--- src/rtl/serial_frame_rx.sv ---
// Serial frame receiver: hunts for a 4-bit sync pattern, shifts in DATA_W payload bits
// MSB first, checks a stop bit and hands the word to a valid/ready consumer.
//
// state | meaning
// HUNT  | shifting strobed bits into the sync window, waiting for SYNC_PAT
// DATA  | shifting payload bits into the data shift register
// STOP  | waiting for the stop bit (1 = deliver word, 0 = framing error)
module serial_frame_rx #(
   parameter logic [3:0] SYNC_PAT = 4'b1101,
   parameter int         DATA_W   = 8
) (
   input  logic              CLK,
   input  logic              RST,
   input  logic              DIN,
   input  logic              DIN_EN,
   output logic [DATA_W-1:0] DOUT,
   output logic              DOUT_VLD,
   input  logic              DOUT_RDY,
   output logic              OVF,
   output logic              FERR,
   output logic [1:0]        STATE
);

   localparam int CNT_W = $clog2(DATA_W) + 1;
   localparam logic [CNT_W-1:0] LAST_BIT = CNT_W'(DATA_W - 1);

   typedef enum logic [1:0] {
      HUNT = 2'b00,
      DATA = 2'b01,
      STOP = 2'b10
   } state_t;

   state_t            state, state_n;
   logic [3:0]        window, window_n;
   logic [1:0]        fill, fill_n;
   logic [DATA_W-1:0] shreg, shreg_n;
   logic [CNT_W-1:0]  cnt, cnt_n;
   logic [DATA_W-1:0] dout_n;
   logic              vld_n, ovf_n, ferr_n;
   logic              frame_ok;

   always_ff @(posedge CLK) begin
      if (RST) begin
         state    <= HUNT;
         window   <= '0;
         fill     <= '0;
         shreg    <= '0;
         cnt      <= '0;
         DOUT     <= '0;
         DOUT_VLD <= 1'b0;
         OVF      <= 1'b0;
         FERR     <= 1'b0;
      end else begin
         state    <= state_n;
         window   <= window_n;
         fill     <= fill_n;
         shreg    <= shreg_n;
         cnt      <= cnt_n;
         DOUT     <= dout_n;
         DOUT_VLD <= vld_n;
         OVF      <= ovf_n;
         FERR     <= ferr_n;
      end
   end

   always_comb begin
      state_n  = state;
      window_n = window;
      fill_n   = fill;
      shreg_n  = shreg;
      cnt_n    = cnt;
      frame_ok = 1'b0;
      ferr_n   = 1'b0;
      case (state)
         HUNT: begin
            if (DIN_EN) begin
               window_n = {window[2:0], DIN};
               if (fill != 2'd3) fill_n = fill + 2'd1;
               if (({window[2:0], DIN} == SYNC_PAT) && (fill == 2'd3)) begin
                  state_n = DATA;
                  cnt_n   = '0;
               end
            end
         end
         DATA: begin
            if (DIN_EN) begin
               shreg_n = (shreg << 1) | DATA_W'(DIN);
               cnt_n   = cnt + CNT_W'(1);
               if (cnt == LAST_BIT) state_n = STOP;
            end
         end
         STOP: begin
            if (DIN_EN) begin
               if (DIN) frame_ok = 1'b1;
               else     ferr_n   = 1'b1;
               // Clearing the window keeps the stop bit out of the next sync search.
               state_n  = HUNT;
               window_n = '0;
               fill_n   = '0;
            end
         end
         default: begin
            state_n  = HUNT;
            window_n = '0;
            fill_n   = '0;
         end
      endcase
   end

   // Output handshake: a completing frame wins over a plain acknowledge.
   always_comb begin
      dout_n = DOUT;
      vld_n  = DOUT_VLD;
      ovf_n  = OVF;
      if (frame_ok) begin
         if (!DOUT_VLD || DOUT_RDY) begin
            dout_n = shreg;
            vld_n  = 1'b1;
         end else begin
            ovf_n  = 1'b1;
         end
      end else if (DOUT_VLD && DOUT_RDY) begin
         vld_n = 1'b0;
      end
   end

   assign STATE = state;

endmodule

--- config.mk ---
export PLATFORM = asap7
export DESIGN_NAME = serial_frame_rx
export DESIGN_NICKNAME = d
export VERILOG_FILES = /design/src/rtl/serial_frame_rx.sv
export SDC_FILE = /design/constraint.sdc
export NUM_CORES = 1
export LEC_CHECK = 0
export ABC_AREA = 1
export BUFFER_PORTS_ARGS = -buffer_cell BUFx2_ASAP7_75t_R
export CORE_UTILIZATION = 62
export CORNER = WC
export DETAILED_ROUTE_END_ITERATION = 8
export GPL_ROUTABILITY_DRIVEN = 0
export PLACE_DENSITY = 0.88
export SLEW_MARGIN = 20
export SYNTH_ARGS = -nofsm -noshare
export SYNTH_HDL_FRONTEND = slang
export SYNTH_SLANG_ARGS = --single-unit
--- constraint.sdc ---
# times in ps, capacitances in fF
create_clock -name CLK -period 490 [get_ports CLK]
set_input_delay 24.5 -clock CLK [delete_from_list [all_inputs] [get_ports CLK]]
set_output_delay 24.5 -clock CLK [all_outputs]
set_load 10 [all_outputs]
# Word level (Yosys, flattened, before mapping)
# Index checks and enable logic that the tools add are counted.
# word_totals
wordCells	68
register_bits	30
out_inout_bits	13
inputBits	5
# op_classes
eq_ne	13
n_reduce_logical	16
bitwise_logic	5
addsub	2
mux	23
# op_table
operator	count
$mux W2	7
$ne A2 B2 Y1 const B	7
$mux W4	3
$pmux W2 S3	2
$pmux W3 S3	1
$or A8 B1 Y8	1
$pmux W4 S2	1
$reduce_and A2 Y1	4
$reduce_and A4 Y1	2
$mux W1	7
$mux W3	2
$reduce_and A5 Y1	1
$add A4 B1 Y4 const B	1
$eq A2 B2 Y1 const B	2
$eq A4 B3 Y1 const B	1
$eq A4 B4 Y1 const B	1
$not A1 Y1	4
$reduce_bool A2 Y1	2
$reduce_and A3 Y1	1
$reduce_or A3 Y1	1
$add A2 B1 Y2 const B	1
$eq A2 B1 Y1 const B	1
$logic_and A1 B1 Y1	2
$logic_not A2 Y1	1
3 further kinds	3

# Depth between registers and ports, before layout
# Gate-level depths: netlist of run 1.
# depth
word_depth	5
depth_mapped	6
depth_no_buf	6

# Worst setup path before layout of run 1
# No wires, ideal clock.
# synth_timing
path_type	reg2reg
startpoint	reg state[1], in the netlist STATE[1]
endpoint	reg DOUT[1]
setup_time_ps	29.9
path_slack_ps	148.1
stages_incl_launch_ff	7
path_buffers	2
synth_period_minus_slack_ps	341.9
t_arrival_ps	312.0
required_ps	460.1
cell_sequence	DFFHQNx1 INVx6 AND4x1 BUFx6f BUFx12f AO21x1 AOI21x1
# synth_between
elab_chain_len	3
# synth_lines
element	line_no	text
start: declaration	33	state_t state, state_n;
start signal: assignment	54	state <= state_n;
$eq A2 B2 Y1	74	case (state)
$mux W1	74	
$reduce_and A2 Y1 (no source line)	n/a	
end signal: assignment	59	DOUT <= dout_n;
end: declaration	16	output logic [DATA_W-1:0] DOUT,
# Every way passes these cells.
# A chain may end at the register's enable or synchronous reset.

# Final worst setup path of run 1
# layout_timing
startpoint	reg state[1], in the netlist STATE[1]
endpoint	reg OVF
# layout_between
elab_chain_len	3
# layout_lines
element	line_no	text
$eq A2 B2 Y1	74	
$mux W1	74	
$reduce_and A2 Y1 (no source line)	n/a	
end signal: assignment	61	OVF <= ovf_n;
end: declaration	19	output logic OVF,
# Every way passes these cells.

==> flow_metrics.py, run 1 <==
metrics = {
    "status": {
        "status": "finished, final reports clean",
    },
    "timing": {
        "final_max_slew_viol_count": 0,
        "finalCriticalPeriod_ps": 382,
        "hold_viol": 0,
        "clock_skew_ps": 6.69,
        "rsz0062_at_grt": "no",
        "relSlewSlack_pct": 28.3,
        "setup_ws_ps": 108,
        "tns_ps": 0,
        "fin_crit_sh_pct": 78.0,
        "max_freq_mhz": 2620,
        "worst_slew_pin_slew_ps": 230,
        "setup-violations-final": 0,
    },
    "placed_design": {
        "placed_area_sq_um": 24.3,
        "placedCellCount": 231,
        "dp_hpwl_um": 257,
        "pre_cts_ws_ps": 115,
        "port_buffers": 17,
    },
    "critical_path": {
        "start_kind": "flip-flop",
        "crit_type": "flip-flop to flip-flop",
        "cp.required_ps": 544,
        "crit_path_end_kind": "flip-flop",
        "cp_num_buf_inv": 2,
        "critical-path-top-delay-family": "flip-flops",
        "cp.arrival_ps": 436,
        "crit_slowest_cell": "DFFHQNx1",
        "crit_chain": "INVx6, AND4x1, BUFx2, AO21x1, AND2x2",
        "slowest_delay_ps": 132,
        "path_max_fanout": 18,
    },
    "finish": {
        "mostFrequentLayoutCells": "INVx1 (32), DFFHQNx1 (30), BUFx2 (27)",
        "layout-drive-gt1-share_pct": 32.3,
        "diodes": 0,
        "design_area_sq_um": 25.2,
        "final_common_cell": "INVx1",
        "fin_nets": 202,
        "fin_cells": 242,
        "area_growth_pct": 11.6,
    },
    "cts": {
        "cts_tree": "built",
        "clk_path_buf_depth": 2,
        "insertion_delay_ps": 75,
        "cts_setup_buffers": 0,
        "cts_buffers": 5,
        "h-tree-depth": 2,
        "clock_sinks": 30,
        "clockRootBuffer": "BUFx2",
        "clk_pin_slew_ps": 45,
    },
    "drt": {
        "route.detailed.drc": 0,
        "routedLengthm2_um": 137,
        "dr_wl_m3_um": 162,
        "routed_wl_um": 334,
        "wl_m4_um": 25,
        "ant_nets": 0,
        "via_count": 1436,
        "avgViaCountPerCell": 5.93,
        "wl_per_cell_um": 1.38,
        "firstDrtPassIters": 2,
        "drtIter0Drc": 14,
    },
    "synth": {
        "ys_types": 24,
        "synth_nets": 181,
        "yosys_warnings": 1,
        "ys_seq_area_share_pct": 38.7,
        "ys_ff_latch": 30,
        "avgSynthCellArea_sq_um": 0.128,
        "syn-cell-area_sq_um": 22.6,
        "syn-instance-count": 176,
    },
    "global_route": {
        "grt_pass1_vias": 1360,
        "grt_max_degree": 19,
        "grt_overflow": 0,
        "grt_first_pass_wirelength_um": 600,
        "grt_use_total_pct": 7.15,
    },
    "pwr": {
        "p_per_area_nw_per_um2": 4000,
        "irDropWorstVdd_mv": 1.61,
        "power_leakage_nw": 324,
    },
    "min_path": {
        "hp-class": "input port to flip-flop",
    },
    "floorplan": {
        "die_y_um": 8.04,
        "pin_count": 18,
        "die_w_um": 8.04,
        "start_util_pct": 63.5,
        "core_sq_um": 35.6,
        "dieArea_sq_um": 64.6,
        "num_rows": 22,
    },
    "flow_run": {
        "drv_cap": 0,
    },
}
[synthesized netlist by cell type (all sizes together)]
library cell	count	area, sq um
AND3	2	0.175
AND5	1	0.117
AOI21	18	2.10
DFFHQN	30	8.75
AOI211	1	0.175
AO21	11	0.962
OR3	1	0.0875
OAI21	6	0.700
BUF	7	0.948
OA21	24	2.45
NAND2	11	1.08
AND4	1	0.102
NOR2	12	1.11
AND2	4	0.350
INV	36	1.75
NAND3	11	1.76
[path summary, 6_finish.rpt]
check | startpoint | to | slack, ps | depth (start not counted)
max | STATE[1] | OVF | 108 | 5
min | RST | DOUT[4] | 5 | 2
max reg2reg | STATE[1] | OVF | 108 | 5
min reg2reg | fill[1] | fill[1] | 96 | 1
[power by group]
group	internal (mW)	switching (mW)	leakage, nW
clock	0.0192	0.0187	11.8
sequential	0.0572	0.000518	75.9
combinational	0.00173	0.00329	236
total	0.0782	0.0225	324
[timing repair]
action | in CTS | in global routing
gates resized for setup | 0 | 0
hold endpoints to repair | 3 | 0
hold buffers | 3 | 0
[through the flow]
stage / hold slack (ps) / power, mW / util [%]
3_5_place_dp: 75.3 / 0.0652 / 68.1
2_1_floorplan: 41.6 / 0.0644 / -
3_3_place_gp: 75.1 / 0.0651 / 68.1
6_report: 4.54 / 0.101 / 70.9
4_1_cts: 2.59 / 0.102 / 70.9
5_1_grt: 3.89 / 0.103 / 70.9
[kinds of logic after synthesis]
logic type / share of synthesized area (%)
AOI/OAI and AO/OA: 28.2
DFF: 38.7
buffers and inverters: 11.9
and+or+nand+nor: 21.1
[cell type report]
class | count | area [sq um]
inverter | 36 | 1.75
timing repair buffer | 21 | 1.53
sequential | 30 | 8.75
multi-input combinational | 103 | 11.2
tap | 44 | 1.28
clock buffer | 8 | 0.758
fill | 170 | 10.4
[state kept, by name, summed over array words and instances, names as in the netlist]
signal,flops
fill,2
STATE,2
shreg,8
DOUT,8
cnt,4
OVF,1
window,3
DOUT_VLD,1
FERR,1
[layer usage]
layer,GRT usage (%),share of wire (%),vias to the layer above
M1,-,-,606
M2,16.1,41,760
M3,13.2,49,57
M4,3.21,7.5,13
M5,2.71,2.4,0
M6,0,0,0
M7,0,0,-
Note: power is estimated with default switching activity, not from simulation.
==> run 2: changes to the inputs <==
CORE_UTILIZATION = 58   (was 62)
PLACE_DENSITY = 0.83   (was 0.88)
clock period = 380 ps   (was 490 ps; I/O delays follow)
==> flow_metrics.py, run 2 (synthesis results as in run 1) <==
metrics = {
    "pwr": {
        "irDropWorstVdd_mv": 1.45,
        "p_per_area_nw_per_um2": 4900,
        "power_leakage_nw": 328,
    },
    "drt": {
        "routedLengthm2_um": 138,
        "route.detailed.drc": 0,
        "drtIter0Drc": 13,
        "dr_wl_m3_um": 171,
        "wl_per_cell_um": 1.40,
        "firstDrtPassIters": 3,
        "ant_nets": 0,
        "avgViaCountPerCell": 5.98,
        "via_count": 1465,
        "routed_wl_um": 342,
        "wl_m4_um": 21,
    },
    "timing": {
        "max_freq_mhz": 2860,
        "setup-violations-final": 0,
        "final_max_slew_viol_count": 0,
        "rsz0062_at_grt": "no",
        "worst_slew_pin_slew_ps": 172,
        "tns_ps": 0,
        "setup_ws_ps": 30.4,
        "hold_viol": 0,
        "clock_skew_ps": 5.97,
        "finalCriticalPeriod_ps": 350,
        "relSlewSlack_pct": 46.3,
        "fin_crit_sh_pct": 92.0,
    },
    "cts": {
        "clk_pin_slew_ps": 48,
        "cts_setup_buffers": 0,
        "clockRootBuffer": "BUFx2",
        "cts_tree": "built",
        "clk_path_buf_depth": 2,
        "h-tree-depth": 2,
        "cts_buffers": 5,
        "insertion_delay_ps": 75,
        "cts_resized": 0,
        "cts-hold-fix-buffers": 3,
        "clock_sinks": 30,
    },
    "critical_path": {
        "cp.arrival_ps": 404,
        "crit_type": "flip-flop to flip-flop",
        "crit_slowest_cell": "DFFHQNx1",
        "r2r-end": "cnt[0]",
        "crit_chain": "NAND2x2, NOR2x2, INVx4, AO21x1, AOI21x1",
        "cp.required_ps": 434,
        "crit-reg2reg-launch": "STATE[1]",
        "path_max_fanout": 10,
        "start_kind": "flip-flop",
        "r2r_slack_ps": 30,
        "slowest_delay_ps": 137,
        "crit_path_end_kind": "flip-flop",
        "reg2reg_depth": 5,
    },
    "floorplan": {
        "core_sq_um": 36.9,
        "dieArea_sq_um": 68.0,
        "die_y_um": 8.24,
        "pin_count": 18,
        "start_util_pct": 61.3,
        "die_w_um": 8.24,
        "num_rows": 22,
    },
    "placed_design": {
        "dp_hpwl_um": 250,
        "port_buffers": 17,
        "pre_cts_ws_ps": 33.1,
    },
    "global_route": {
        "grt_max_degree": 19,
        "grt_overflow": 0,
        "grt_first_pass_wirelength_um": 586,
        "grt_pass1_vias": 1443,
        "grt_use_total_pct": 6.76,
    },
    "finish": {
        "mostFrequentLayoutCells": "INVx1 (32), DFFHQNx1 (30), BUFx2 (28)",
        "diodes": 0,
        "reg_top3": "DOUT: 8 flops, shreg: 8 flops, cnt: 4 flops",
        "fin_nets": 205,
        "final_common_cell": "INVx1",
        "fillers": 217,
        "layout-drive-gt1-share_pct": 33.3,
        "area_growth_pct": 12.2,
    },
    "min_path": {
        "holdPathStages": 3,
        "hold_path_end": "shreg[0]",
        "hold_start": "DIN",
        "hp-class": "input port to flip-flop",
    },
    "flow_run": {
        "drv_cap": 0,
    },
    "status": {
        "status": "finished, final reports clean",
    },
}
## run 2: cell types whose count changed in the layout (fill, tap and decap cells not counted), sizes merged
cell / change
INV: +2
BUF: +1
## run 2: worst max-delay path by stage
| stage | from | endpoint | slack [ps] | cells past startpoint |
|---|---|---|---|---|
| floorplan | STATE[1] | DOUT[1] | 38 | 6 |
| global placement | STATE[1] | STATE[1] | 40 | 5 |
| detailed placement | STATE[1] | STATE[1] | 33 | 5 |
| CTS | STATE[1] | cnt[0] | 28 | 5 |
| global route | STATE[1] | cnt[0] | 19 | 5 |
| finish | STATE[1] | cnt[0] | 30 | 5 |
## run 2: critical path, delay by kind of cell (launching register included)
family | cells | cell delay [ps]
AO/OA/AOI/OAI | 2 | 60
AND/OR/NAND/NOR | 2 | 98
flip-flops | 1 | 137
buffers and inverters | 1 | 32
## run 2: power by group
group          switching [mW]  leakage [nW]  internal, mW
sequential           0.000673          75.9        0.0738
combinational         0.00435           244       0.00233
clock                  0.0269          8.72        0.0160
total                  0.0319           328        0.0921
## run 2: layout make-up
class	instances	area, sq um	share of cell area, %
well taps	44	1.28	5.06
clock buffers	6	0.481	1.90
flip-flops and latches	30	8.75	34.5
repair buffers	24	1.79	7.07
clock inverters	2	0.146	0.575
multi-input cells	103	11.2	44.0
inverters	36	1.75	6.90
## run 2: through the flow
step | area [sq um] | instances | util [%] | hold WS (ps) | total power [mW]
after floorplan | 22.6 | 176 | - | 36.1 | 0.0830
after global placement | 24.5 | 234 | 66.5 | 70.4 | 0.0840
after detailed placement | 24.5 | 234 | 66.5 | 68.9 | 0.0842
after CTS | 25.4 | 245 | 68.8 | 3.45 | 0.125
after global routing | 25.4 | 245 | 68.8 | 2.09 | 0.127
final | 25.4 | 245 | 68.8 | 5.96 | 0.124
## run 2: per-layer routing
layer	GRT usage (%)	share of wire [%]	vias up
M7	0	0	-
M6	0	0	0
M5	3.03	3.2	0
M4	2.70	6.1	15
M3	13.6	50	49
M2	13.7	40	789
M1	-	-	612
==> run 3: changes to the inputs <==
PLACE_DENSITY = 0.76   (was 0.83)
==> flow_metrics.py, run 3 (synthesis results as in run 1) <==
metrics = {
    "finish": {
        "fin_cells": 245,
        "area_growth_pct": 12.3,
        "mostFrequentLayoutCells": "INVx1 (32), DFFHQNx1 (30), BUFx2 (28)",
        "final-seq-area_sq_um": 8.75,
        "fillers": 199,
        "reg_top3": "DOUT: 8 flops, shreg: 8 flops, cnt: 4 flops",
        "multiInputGateArea_sq_um": 11.2,
        "fin_nets": 205,
        "layout-drive-gt1-share_pct": 33.3,
        "final_common_cell": "INVx1",
        "diodes": 0,
        "fin_util_pct": 68.9,
        "design_area_sq_um": 25.4,
    },
    "flow_run": {
        "drv_cap": 0,
    },
    "placed_design": {
        "placed_area_sq_um": 24.6,
        "port_buffers": 17,
        "pre_cts_ws_ps": 40.4,
        "placedCellCount": 234,
        "dp_hpwl_um": 248,
    },
    "pwr": {
        "power_leakage_nw": 330,
        "irDropWorstVdd_mv": 2.05,
        "power_mw": 0.124,
        "p_per_area_nw_per_um2": 4870,
    },
    "timing": {
        "finalCriticalPeriod_ps": 346,
        "rsz0062_at_grt": "no",
        "setup_ws_ps": 34.3,
        "hold_viol": 0,
        "fin_crit_sh_pct": 91.0,
        "hold-worst-slack_ps": 7.81,
        "clock_skew_ps": 6.91,
        "setup-violations-final": 0,
        "relSlewSlack_pct": 48.2,
        "final_max_slew_viol_count": 0,
        "tns_ps": 0,
        "max_freq_mhz": 2890,
        "worst_slew_pin_slew_ps": 166,
    },
    "cts": {
        "clock_sinks": 30,
        "insertion_delay_ps": 77,
        "clk_pin_slew_ps": 49,
        "clockRootBuffer": "BUFx2",
        "h-tree-depth": 2,
        "cts_buffers": 5,
        "clk_path_buf_depth": 2,
        "cts_tree": "built",
    },
    "critical_path": {
        "start_kind": "flip-flop",
        "setup.worst_path.start": "STATE[1]",
        "crit_chain": "NAND2x2, INVx2, NAND2x1, NOR2x1, OA21x2",
        "crit_type": "flip-flop to flip-flop",
        "slowest_delay_ps": 132,
        "crit-reg2reg-launch": "STATE[1]",
        "crit_path_end_kind": "flip-flop",
        "cp_num_buf_inv": 1,
        "path_max_fanout": 6,
        "critical-path-top-delay-family": "simple AND/OR/NAND/NOR gates",
        "cp.required_ps": 455,
        "cp.arrival_ps": 421,
        "crit_slowest_cell": "DFFHQNx1",
    },
    "global_route": {
        "grt_use_total_pct": 6.63,
        "grt_pass1_vias": 1338,
        "grt_max_degree": 19,
        "grt_overflow": 0,
        "grt_first_pass_wirelength_um": 565,
    },
    "floorplan": {
        "die_y_um": 8.24,
        "num_rows": 22,
        "dieArea_sq_um": 68.0,
        "start_util_pct": 61.3,
        "core_sq_um": 36.9,
        "die_w_um": 8.24,
        "pin_count": 18,
    },
    "drt": {
        "wl_per_cell_um": 1.36,
        "firstDrtPassIters": 2,
        "via_count": 1420,
        "ant_nets": 0,
        "drtIter0Drc": 29,
        "avgViaCountPerCell": 5.80,
        "route.detailed.drc": 0,
        "routed_wl_um": 332,
    },
    "min_path": {
        "hp-class": "input port to flip-flop",
        "hold_start": "DOUT_RDY",
    },
    "status": {
        "status": "finished, final reports clean",
    },
}
run 3: cell count changes in the layout (fill, tap and decap cells not counted):
cell	delta
BUFx6f	+1
BUFx5	-1
run 3: final timing paths:
kind,end,slack [ps],depth (start not counted)
max,window[2],34,5
min,DOUT_VLD,8,4
min reg2reg,fill[1],97,1
max reg2reg,window[2],34,5
run 3: layout make-up:
type / count / share of cell area [%]
Clock buffer: 6 / 1.89
Clock inverter: 2 / 0.574
Inverter: 36 / 6.89
Multi-Input combinational cell: 103 / 44.0
Sequential cell: 30 / 34.4
Tap cell: 44 / 5.05
Timing Repair Buffer: 24 / 7.18
run 3: where the power goes:
| part | leakage (nW) | total, mW | internal, mW | switching [mW] |
|---|---|---|---|---|
| clock | 8.72 | 0.0423 | 0.0160 | 0.0263 |
| sequential | 75.9 | 0.0745 | 0.0738 | 0.000669 |
| combinational | 245 | 0.00686 | 0.00233 | 0.00428 |
run 3: layer usage:
metal	wire, um	GRT usage [%]	share of wire (%)	up-vias
M7	0	0	0	-
M6	0	0	0	0
M5	12	3.03	3.6	0
M4	28	3.32	8.4	15
M3	150	11.6	45	55
M2	141	14.8	42	738
M1	-	-	-	612
run 3: repair_timing:
action | 4_1_cts | 5_1_grt
setup buffers | 0 | 0
hold buffers | 3 | 0
hold endpoints to repair | 5 | 0
resized for setup | 0 | 0
setup endpoints to repair | 0 | 0
run 3: worst reg2reg max path: stages (launching register included):
cell	delay, ps
DFFHQNx1	132
NAND2x2	69
INVx2	28
NAND2x1	49
NOR2x1	29
OA21x2	39
